File: config.mk
export PLATFORM = ihp-sg13g2
export DESIGN_NAME = codec_seq
export DESIGN_NICKNAME = d
export VERILOG_FILES = /design/src/rtl/codec_pkg.sv /design/src/rtl/codec_seq_tmr.sv /design/src/rtl/codec_seq.sv
export SDC_FILE = /design/constraint.sdc
export NUM_CORES = 1
export LEC_CHECK = 0
export BUFFER_PORTS_ARGS = -buffer_cell sg13g2_buf_4
export CELL_PAD_IN_SITES_DETAIL_PLACEMENT = 1
export CELL_PAD_IN_SITES_GLOBAL_PLACEMENT = 1
export CORE_MARGIN = 20
export CORE_UTILIZATION = 40
export DETAILED_ROUTE_END_ITERATION = 6
export PLACE_DENSITY_LB_ADDON = 0.1
export SYNTH_ARGS = -nofsm -noshare
export SYNTH_HDL_FRONTEND = slang
export SYNTH_SLANG_ARGS = --single-unit
File: constraint.sdc
create_clock -name clk -period 1.45 [get_ports clk]
set_input_delay 0.435 -clock clk [delete_from_list [all_inputs] [get_ports clk]]
set_output_delay 0.435 -clock clk [all_outputs]
set_load 0.005 [all_outputs]
File: src/rtl/codec_pkg.sv
// rtl/codec_pkg.sv - shared sample types and sequencer state encoding for codec_seq
package codec_pkg;

    localparam int SMP_W = 16;

    typedef struct packed {
        logic signed [SMP_W-1:0] lft;
        logic signed [SMP_W-1:0] rht;
    } smp_pair_t;

    typedef enum logic [1:0] {
        ST_HOLD   = 2'd0,
        ST_SETTLE = 2'd1,
        ST_RUN    = 2'd2
    } codec_state_e;

endpackage

File: src/rtl/codec_seq_tmr.sv
// rtl/codec_seq_tmr.sv - loadable up-counter flagging terminal count N-1
module codec_seq_tmr #(
    parameter int N = 16,
    localparam int W = (N > 1) ? $clog2(N) : 1
) (
    input  logic         clk,
    input  logic         rst_n,
    input  logic         load,
    input  logic [W-1:0] load_val,
    input  logic         en,
    output logic         tc
);

    logic [W-1:0] cnt_q;
    logic [W-1:0] cnt_d;

    always_comb begin
        cnt_d = cnt_q;
        if (load) begin
            cnt_d = load_val;
        end else if (en) begin
            cnt_d = cnt_q + W'(1);
        end
    end

    always_ff @(posedge clk or negedge rst_n) begin
        if (!rst_n) begin
            cnt_q <= '0;
        end else begin
            cnt_q <= cnt_d;
        end
    end

    assign tc = (cnt_q == W'(N - 1));

endmodule

File: src/rtl/codec_seq.sv
// rtl/codec_seq.sv - codec power-up sequencer and sample handoff; CODEC_SEQ_STATS_EN adds event counters
module codec_seq
    import codec_pkg::*;
#(
    parameter int RST_CYC    = 1024,
    parameter int SETTLE_FRM = 16
) (
    input  logic                    clk,
    input  logic                    rst_n,
    input  logic                    restart,
    input  logic                    intf_valid,
    input  logic signed [SMP_W-1:0] lft_in,
    input  logic signed [SMP_W-1:0] rht_in,
    input  logic                    smp_rdy,
    input  logic                    proc_vld,
    input  logic signed [SMP_W-1:0] proc_lft,
    input  logic signed [SMP_W-1:0] proc_rht,
    output logic                    codec_rst_n,
    output logic                    smp_vld,
    output logic signed [SMP_W-1:0] smp_lft,
    output logic signed [SMP_W-1:0] smp_rht,
    output logic signed [SMP_W-1:0] lft_out,
    output logic signed [SMP_W-1:0] rht_out,
    output logic                    running,
    output logic                    overrun,
    output logic                    underrun
`ifdef CODEC_SEQ_STATS_EN
    ,
    output logic [15:0]             ovr_cnt,
    output logic [15:0]             udr_cnt
`endif
);

    codec_state_e state_q, state_d;
    smp_pair_t    smp_q, smp_d;
    smp_pair_t    play_q, play_d;
    logic         smp_vld_q, smp_vld_d;
    logic         fresh_q, fresh_d;
    logic         first_q, first_d;
    logic         ovr_q, ovr_d;
    logic         udr_q, udr_d;
    logic         hold_ld, settle_ld;
    logic         hold_tc, settle_tc;

    codec_seq_tmr #(.N(RST_CYC)) u_hold_tmr (
        .clk      (clk),
        .rst_n    (rst_n),
        .load     (hold_ld),
        .load_val ('0),
        .en       (state_q == ST_HOLD),
        .tc       (hold_tc)
    );

    codec_seq_tmr #(.N(SETTLE_FRM)) u_settle_tmr (
        .clk      (clk),
        .rst_n    (rst_n),
        .load     (settle_ld),
        .load_val ('0),
        .en       ((state_q == ST_SETTLE) && intf_valid),
        .tc       (settle_tc)
    );

    always_comb begin
        state_d   = state_q;
        smp_d     = smp_q;
        play_d    = play_q;
        smp_vld_d = smp_vld_q;
        fresh_d   = fresh_q;
        first_d   = first_q;
        ovr_d     = ovr_q;
        udr_d     = udr_q;
        hold_ld   = 1'b0;
        settle_ld = 1'b0;

        case (state_q)
            ST_HOLD: begin
                if (hold_tc) begin
                    state_d = ST_SETTLE;
                    hold_ld = 1'b1;
                end
            end
            ST_SETTLE: begin
                if (intf_valid && settle_tc) begin
                    state_d   = ST_RUN;
                    settle_ld = 1'b1;
                end
            end
            ST_RUN: begin
                if (intf_valid) begin
                    if (smp_vld_q && !smp_rdy) begin
                        ovr_d = 1'b1;
                    end else begin
                        smp_d     = '{lft: lft_in, rht: rht_in};
                        smp_vld_d = 1'b1;
                    end
                    // A processed pair landing with the frame strobe still feeds that frame
                    if (!fresh_q && !proc_vld && !first_q) begin
                        udr_d = 1'b1;
                    end
                    fresh_d = 1'b0;
                    first_d = 1'b0;
                end else if (smp_vld_q && smp_rdy) begin
                    smp_vld_d = 1'b0;
                end
                if (proc_vld) begin
                    play_d = '{lft: proc_lft, rht: proc_rht};
                    if (!intf_valid) begin
                        fresh_d = 1'b1;
                    end
                end
            end
            default: state_d = ST_HOLD;
        endcase

        if (restart) begin
            state_d   = ST_HOLD;
            hold_ld   = 1'b1;
            settle_ld = 1'b1;
            smp_vld_d = 1'b0;
            play_d    = '0;
            fresh_d   = 1'b0;
            first_d   = 1'b1;
            ovr_d     = 1'b0;
            udr_d     = 1'b0;
        end
    end

    always_ff @(posedge clk or negedge rst_n) begin
        if (!rst_n) begin
            state_q   <= ST_HOLD;
            smp_q     <= '0;
            play_q    <= '0;
            smp_vld_q <= 1'b0;
            fresh_q   <= 1'b0;
            first_q   <= 1'b1;
            ovr_q     <= 1'b0;
            udr_q     <= 1'b0;
        end else begin
            state_q   <= state_d;
            smp_q     <= smp_d;
            play_q    <= play_d;
            smp_vld_q <= smp_vld_d;
            fresh_q   <= fresh_d;
            first_q   <= first_d;
            ovr_q     <= ovr_d;
            udr_q     <= udr_d;
        end
    end

    assign running     = (state_q == ST_RUN);
    assign codec_rst_n = (state_q != ST_HOLD);
    assign smp_vld     = smp_vld_q;
    assign smp_lft     = smp_q.lft;
    assign smp_rht     = smp_q.rht;
    assign lft_out     = running ? play_q.lft : '0;
    assign rht_out     = running ? play_q.rht : '0;
    assign overrun     = ovr_q;
    assign underrun    = udr_q;

`ifdef CODEC_SEQ_STATS_EN
    logic [15:0] ovr_cnt_q, ovr_cnt_d;
    logic [15:0] udr_cnt_q, udr_cnt_d;
    logic        ovr_evt, udr_evt;

    assign ovr_evt = running && intf_valid && smp_vld_q && !smp_rdy;
    assign udr_evt = running && intf_valid && !fresh_q && !proc_vld && !first_q;

    always_comb begin
        ovr_cnt_d = ovr_cnt_q;
        udr_cnt_d = udr_cnt_q;
        if (restart) begin
            ovr_cnt_d = '0;
            udr_cnt_d = '0;
        end else begin
            if (ovr_evt && (ovr_cnt_q != 16'hFFFF)) begin
                ovr_cnt_d = ovr_cnt_q + 16'd1;
            end
            if (udr_evt && (udr_cnt_q != 16'hFFFF)) begin
                udr_cnt_d = udr_cnt_q + 16'd1;
            end
        end
    end

    always_ff @(posedge clk or negedge rst_n) begin
        if (!rst_n) begin
            ovr_cnt_q <= '0;
            udr_cnt_q <= '0;
        end else begin
            ovr_cnt_q <= ovr_cnt_d;
            udr_cnt_q <= udr_cnt_d;
        end
    end

    assign ovr_cnt = ovr_cnt_q;
    assign udr_cnt = udr_cnt_q;
`endif

endmodule

=== Word-level counts from Yosys, hierarchy flattened ===
Index checks and enable logic that the tools add are counted.
W data, S select, Z words.

* Shift operators: 0
* Multiply operators: 0
* Reduce and logical (&&, ||, !) cells: 27
* $lt $le $gt $ge: 0
* Multiplexer cells: 40
* Eq/ne operators: 8
* Div/mod/pow operators: 0
* Bitwise gates (word level): 1
* Add/subtract/negate cells: 2

{| class="wikitable"
|+ Operators with widths
! kind !! number
|-
| $mux W32 || 3
|-
| $mux W16 || 2
|-
| $mux W1 || 27
|-
| $mux W10 || 2
|-
| $reduce_bool A2 Y1 || 8
|-
| $reduce_and A3 Y1 || 5
|-
| $add A10 B1 Y10 const B || 1
|-
| $eq A10 B10 Y1 const B || 1
|-
| $mux W4 || 2
|-
| $logic_and A1 B1 Y1 || 6
|-
| $mux W2 || 3
|-
| $ne A3 B3 Y1 const B || 2
|-
| $pmux W2 S3 || 1
|-
| $add A4 B1 Y4 const B || 1
|-
| $eq A4 B4 Y1 const B || 1
|-
| $logic_not A1 Y1 || 4
|-
| $reduce_and A2 Y1 || 2
|-
| $ne A3 B2 Y1 const B || 1
|-
| $reduce_bool A3 Y1 || 1
|-
| $eq A2 B1 Y1 const B || 1
|-
| $eq A2 B2 Y1 const B || 1
|-
| $logic_not A2 Y1 || 1
|-
| $ne A2 B2 Y1 const B || 1
|-
| $not A1 Y1 || 1
|}

* Register bits after elaboration: 85
* Memories: 0
* Logic and storage cells: 90
* RAM bits: 0
* Input bits: 70
* Bits in read-only memories: 0
* Output and inout port bits: 69
* Latch bits: 0

=== Longest topological paths before layout ===
Gate-level depths: netlist of run 1.

* Word-level depth: 7
* Gate-level depth with buffers: 5
* Gate-level depth less buffers: 5

=== Hierarchy ===
Synthesis of run 1 repeated with hierarchy kept, for this count alone.

* Cell total of the unflattened synthesis: 362
* Area total of the unflattened synthesis: 7,048.9 um2

{| class="wikitable"
|+ By module, submodules not included
! module !! cells an instance !! sequential area each (um2) !! times used !! area each (um2)
|-
| codec_seq || 281 || 3,478.2 || 1 || 5,704.5
|-
| codec_seq_tmr at u_hold_tmr || 61 || 489.9 || 1 || 983.4
|-
| codec_seq_tmr at u_settle_tmr || 20 || 196.0 || 1 || 361.1
|}

=== Least setup slack after synthesis of run 1 ===
No wires, ideal clock.

* Path type: flip-flop to output port
* Start point: register state_q[1]
* End point: output rht_out[10]
* Required time: 1.015 ns
* Stages on the path, launching flop included: 5
* Slack: 0.260 ns
* Arrival: 0.755 ns
* Buffers on the path: 2
* Cells stage by stage: dfrbpq_1 -> nor2b_2 -> buf_1 -> buf_1 -> and2_1

* Word-level cells in the longest chain between the ends: 2

{| class="wikitable"
|+ Ends and longest elaborated chain
! item !! RTL line !! text
|-
| start: declaration || codec_seq.sv:34 || <nowiki>codec_state_e state_q, state_d;</nowiki>
|-
| start signal: assignment || codec_seq.sv:139 || <nowiki>state_q <= state_d;</nowiki>
|-
| $eq A2 B2 Y1 || codec_seq.sv:150 || <nowiki>assign running = (state_q == ST_RUN);</nowiki>
|-
| net running || codec_seq.sv:24 || <nowiki>output logic running,</nowiki>
|-
| $mux W16 || codec_seq.sv:156 || <nowiki>assign rht_out = running ? play_q.rht : '0;</nowiki>
|-
| end: declaration || codec_seq.sv:23 || <nowiki>output logic signed [SMP_W-1:0] rht_out,</nowiki>
|}

The timed path passes the listed nets, and every way through them passes these cells.

=== Worst setup path after layout of run 1 ===
* Start point: register state_q[1]
* End point: output lft_out[3]

* Word-level cells in the longest chain between the ends: 2

{| class="wikitable"
|+ Ends and longest elaborated chain
! item !! RTL line !! text
|-
| $eq A2 B2 Y1 || codec_seq.sv:150 ||
|-
| $mux W16 || codec_seq.sv:155 || <nowiki>assign lft_out = running ? play_q.lft : '0;</nowiki>
|-
| end: declaration || codec_seq.sv:22 || <nowiki>output logic signed [SMP_W-1:0] lft_out,</nowiki>
|}

Every way passes these cells.

==> flow_summary.yaml, run 1 <==
run_status:
  status: "finished with violations"
  violations: "max-fanout violations, negative setup slack"
clocking:
  cts-root-buf: "buf_4"
  cts.sinks: 85
  cts_htree_levels: 4
  cts_tree: "done"
  cts_max_path_buffers: 2
  path_clk_slew_ns: 0.04
  cts_buffers: 17
  insertion_delay_ns: 0.33
min_path:
  hp-class: "primary input to flop"
layout:
  antenna_cells: 0
  stdcell_area_um2: 9310
  nNetsFinal: 569
  syn_to_final_growth_pct: 41.2
  drive_above_1_share_pct: 36.0
timing:
  worst_slack_ns: -0.0154
  drv_fanout: 1
  slew_headroom_pct: 86.4
  drv_slew: 0
  setup_viol: 21
  min_period_ns: 1.47
  final_hold_viol_count: 0
  rsz0062_at_grt: "true"
  fin_crit_sh_pct: 101
  fin_setup_tns_ns: -0.171
  fin_worst_skew_ns: 0.00288
  max_freq_ghz: 0.682
  tightestPinTransition_ns: 0.341
route:
  first_pass_iters: 4
  ant_nets: 0
  viasPerCell: 5.50
  wire_per_inst_um: 29.3
  wl_mm: 14.9
  vias: 2793
  drc: 0
  drtIter0Drc: 147
floorplan:
  fp.dieH_um: 168
  io_pins: 139
  taps: 0
  dieArea_um2: 28400
  start_util_pct: 41.3
  core_um2: 16000
  die_x_um: 168
  rows: 33
worst_setup_path:
  crit_type: "flop to output port"
  cp_data_arrival_time_ns: 1.03
  cp.required_ns: 1.02
  start_kind: "flop"
  critPathCaptureType: "output port"
  worstPathMaxFanout: 8
pwr:
  peakVddDrop_mv: 12.8
  p_per_area_nw_per_um2: 518
  power_w: 0.00482
  p_leak_nw: 448
logic_synthesis:
  ys_seq_elements: 85
  synth_warnings: 1
  synth_area_leaders: "dfrbpq_1 (63%), mux2_1 (8.8%), a22oi_1 (5.3%)"
  syn_inst: 314
  synth_cell_types: 30
  synthesis.area_um2: 6600
  synth_top_area_share_pct: 63.1
  synth_area_leader_cell: "dfrbpq_1"
  syn_nets: 384
  synth.avg_cell_area_um2: 21.0
  ys_seq_area_share_pct: 63.1
placed_design:
  hpwl_mm: 12.2
  pre_cts_ws_ns: 0.138
  placement.cell_area_um2: 8760
  port_buffers: 138
  gp_congestion: 0.553
run:
  cap_viol_max_count: 0
grt:
  grtUsageTotal_pct: 7.29
  grt.overflow.total: 0
  grt_first_pass_wirelength_mm: 23.1
  antenna_found_initial: 0
  grt_pass1_vias: 3219
  grt_max_degree: 17
## layer usage
metal / up-vias / wire length [um] / track usage [%]
Metal5: - / 0 / 0
Metal4: 0 / 76 / 0
Metal3: 18 / 6400 / 11.2
Metal2: 1272 / 8410 / 18.9
Metal1: 1503 / - / -
## final timing paths
| check | slack, ns | cells past startpoint | to | from |
|---|---|---|---|---|
| min in group asynchronous | 0.32 | 1 | u_hold_tmr.cnt_q[2] | rst_n |
| min reg2reg | 0.30 | 2 | first_q | first_q |
| max in group asynchronous | 0.70 | 3 | play_q[4] | rst_n |
| min | 0.27 | 2 | u_hold_tmr.cnt_q[0] | restart |
| max | -0.02 | 5 | lft_out[3] | state_q[1] |
| max reg2reg | 0.11 | 7 | smp_lft[12] | state_q[1] |
## kinds of logic after synthesis
family / after synthesis / share of synthesized area, %
xor gates and xnor gates: 9 / 1.98
DFF: 85 / 63.1
muxes: 32 / 8.80
and+or+nand+nor: 78 / 11.1
AOI/OAI and AO/OA: 52 / 8.10
buffers and inverters: 58 / 6.85
## state kept, by name, indices dropped and copies added (netlist names)
register / count
state_q: 2
smp_vld: 1
fresh_q: 1
u_hold_tmr.cnt_q: 10
u_settle_tmr.cnt_q: 4
underrun: 1
overrun: 1
first_q: 1
smp_rht: 16
play_q: 32
smp_lft: 16
## timing repair
action	CTS	global route
setup endpoints to repair	33	33
gates cloned	0	0
setup buffers	2	2
pin swaps	0	1
endpoints found under the hold margin	0	0
resized for setup	5	7
hold buffers	0	0
## Yosys cell counts, drive strengths merged
master,instances
xnor2,8
nor3,3
and2,35
mux2,32
or2,1
a21oi,13
o21ai,6
a22oi,32
dfrbpq,85
a21o,1
or3,5
nand3,3
or4,1
nor2,17
nor4,3
nand4,2
nand2,5
xor2,1
inv,42
nor2b,2
buf,16
nand3b,1
## final cells by class
type,count,area (um2)
fill,987,6680
sequential,85,4170
timing repair buffer,182,2480
multi-input combinational,171,1980
clock buffer,17,392
inverter,42,229
clock inverter,11,59.9
## critical path: stages, from the launching register on
cell,delay [ns]
dfrbpq_2,0.18
nor2b_2,0.14
buf_8,0.12
buf_2,0.09
and2_1,0.09
buf_4,0.09
## report_power, final
part,internal [W],switching [W]
Sequential,0.00318,0.00000457
Combinational,0.000105,0.0000710
Clock,0.000853,0.000612
## placed cells by master (no fill, tap or decap), types with 2 or more instances in the layout
cell / count
a21oi_1: 13
a22oi_1: 32
and2_1: 33
and2_2: 2
buf_1: 26
buf_2: 12
buf_4: 135
buf_8: 26
dfrbpq_1: 83
dfrbpq_2: 2
inv_1: 53
mux2_1: 32
nand2_1: 4
nand3_1: 3
nand4_1: 2
nor2_1: 16
nor3_1: 2
nor4_1: 2
o21ai_1: 6
or3_1: 5
xnor2_1: 8
## through the flow
| step | std cells | util, % | hold WS (ns) |
|---|---|---|---|
| CTS | 506 | 57.8 | 0.262 |
| detailed placement | 476 | 54.8 | 0.289 |
| floorplan | 314 | - | 0.263 |
| global route | 508 | 58.2 | 0.254 |
| finish | 508 | 58.2 | 0.274 |
| global placement | 476 | 54.8 | 0.277 |
(Power assumes the default switching activity.)
==> run 2, diff against run 1 <==
--- a/config.mk
+++ b/config.mk
@@ -8,7 +8,6 @@
 export BUFFER_PORTS_ARGS = -buffer_cell sg13g2_buf_4
 export CELL_PAD_IN_SITES_DETAIL_PLACEMENT = 1
 export CELL_PAD_IN_SITES_GLOBAL_PLACEMENT = 1
-export CORE_MARGIN = 20
 export CORE_UTILIZATION = 40
 export DETAILED_ROUTE_END_ITERATION = 6
 export PLACE_DENSITY_LB_ADDON = 0.1
==> run 2 against run 1 <==
Against the previous run:
- the run still ends with max-fanout violations, negative setup slack unresolved
- via count is 0.86% lower
- register-to-register slack better by 0.05 ns
- first-iteration DRC count is 42% lower
- utilization is 1.2 points higher
- combinational power hardly changed
- clock power hardly changed
- global-route usage is 0.19 points higher
- largest power group unchanged
- highest routed layer is now Metal5
==> flow_summary.yaml, run 2 (synthesis results as in run 1) <==
run_status:
  status: "finished with violations"
  violations: "max-fanout violations, negative setup slack"
grt:
  antenna_found_initial: 0
  grt_pass1_vias: 3160
  grtUsageTotal_pct: 7.47
  grt_first_pass_wirelength_mm: 21.9
  grt.overflow.total: 0
  gr-usage-metal4_pct: 0
  grt_max_degree: 17
  use_metal3_pct: 11.2
  grtUsagemetal2_pct: 19.7
  top_usage_layer: "Metal2"
pwr:
  p_sw_share_pct: 14.4
  comb_power_share_pct: 3.7
  pwr-share-seq_pct: 65.8
  pwr-share-clk_pct: 30.5
  power_w: 0.00483
  peakVddDrop_mv: 7.13
  p_per_area_nw_per_um2: 511
  p_leak_nw: 443
  p_switching_w: 0.000694
  internal_power_w: 0.00414
route:
  first_pass_iters: 4
  viasPerCell: 5.40
  vias: 2769
  ant_nets: 0
  wl_mm: 14.4
  drc: 0
  drtIter0Drc: 85
  wire_per_inst_um: 28.0
clocking:
  cts_buffers: 17
  cts_hold_buf: 0
  cts-root-buf: "buf_4"
  cts_max_path_buffers: 2
  cts_tree: "done"
  path_clk_slew_ns: 0.04
  cts_htree_levels: 4
  insertion_delay_ns: 0.34
  cts.sinks: 85
timing:
  tightestPinTransition_ns: 0.371
  setup_viol: 31
  drv_slew: 0
  rsz0062_at_grt: "true"
  final_hold_viol_count: 0
  worst_slack_ns: -0.0269
  fin_worst_skew_ns: 0.00997
  slew_headroom_pct: 85.2
  drv_fanout: 1
  fin_crit_sh_pct: 102
  max_freq_ghz: 0.677
  min_period_ns: 1.48
worst_setup_path:
  crit_type: "flop to output port"
  crit_family: "buffers and inverters"
  cp.required_ns: 1.02
  crit_buf_inv: 3
  critPathCaptureType: "output port"
  cp_data_arrival_time_ns: 1.04
  max_stage_delay_ns: 0.19
  worstPathMaxFanout: 5
  start_kind: "flop"
  crit_chain: "nor2b_2, buf_8, buf_8, and2_1, buf_4"
  cp_slowest_cell: "dfrbpq_2"
  crit_path_frequent_cell: "buf_8"
floorplan:
  core_um2: 15900
  io_pins: 139
  die_x_um: 163
  taps: 0
  start_util_pct: 41.4
  dieArea_um2: 26700
  rows: 33
  fp.dieH_um: 163
layout:
  drive_above_1_share_pct: 36.8
  nNetsFinal: 574
  final_common_cell: "buf_4"
  syn_to_final_growth_pct: 43.4
  fin_cells: 513
  top_register: "play_q"
  largest_reg_flops: 32
  mostFrequentLayoutCells: "buf_4 (135), dfrbpq_1 (84), inv_1 (53)"
  antenna_cells: 0
min_path:
  hp-class: "primary input to flop"
placed_design:
  port_buffers: 138
  gp_congestion: 0.470
  pre_cts_ws_ns: -0.0158
  dp_cells: 481
  hpwl_mm: 11.7
run:
  cap_viol_max_count: 0
run 2: per-layer routing:
metal | wire length (um) | vias up
Metal3 | 5910 | 8
Metal1 | - | 1515
Metal2 | 8420 | 1244
Metal5 | 3 | -
Metal4 | 17 | 2
run 2: worst register-to-register path, stage delays in order (launching register included):
cell      delay [ns]
dfrbpq_2        0.19
nor2b_2         0.13
buf_1           0.11
buf_1           0.13
a21oi_1         0.19
buf_4           0.15
buf_2           0.12
a22oi_1         0.11
inv_1           0.05
run 2: area by class of cell:
| cell class | instances | area (um2) |
|---|---|---|
| Clock buffer | 17 | 392 |
| Clock inverter | 11 | 59.9 |
| Fill cell | 957 | 6470 |
| Inverter | 42 | 229 |
| Multi-Input combinational cell | 171 | 1980 |
| Sequential cell | 85 | 4170 |
| Timing Repair Buffer | 187 | 2630 |
run 2: repair_timing:
action,in CTS,in global routing
setup buffers,4,0
pin swaps,2,1
resized for setup,12,12
gates cloned,0,0
setup endpoints to repair,34,41
run 2: final timing paths:
path | start | endpoint | slack, ns | cells past startpoint
setup reg to reg | state_q[1] | play_q[17] | 0.16 | 8
max in group asynchronous | rst_n | play_q[7] | 0.65 | 4
setup / recovery | state_q[1] | rht_out[6] | -0.03 | 5
min in group asynchronous | rst_n | play_q[28] | 0.43 | 2
hold reg to reg | fresh_q | fresh_q | 0.29 | 2
hold / removal | restart | u_hold_tmr.cnt_q[9] | 0.25 | 2
run 2: stage by stage:
| step | util (%) | hold slack [ns] | TNS, ns | cell area, um2 |
|---|---|---|---|---|
| finish | 59.4 | 0.250 | -0.389 | 9460 |
| global route | 59.4 | 0.215 | -3.31 | 9460 |
| CTS | 58.7 | 0.242 | -0.796 | 9350 |
| detailed placement | 55.1 | 0.286 | -0.0876 | 8770 |
| global placement | 55.0 | 0.274 | 0 | 8760 |
| floorplan | - | 0.263 | 0 | 6600 |
run 2: power by group through the flow:
stage / clock [W] / combinational (W) / sequential (W)
2_1_floorplan: 0 / 0.0000239 / 0.00321
3_3_place_gp: 0 / 0.000177 / 0.00321
3_5_place_dp: 0 / 0.000180 / 0.00321
4_1_cts: 0.00151 / 0.000181 / 0.00318
5_1_grt: 0.00160 / 0.000193 / 0.00318
6_report: 0.00147 / 0.000177 / 0.00318
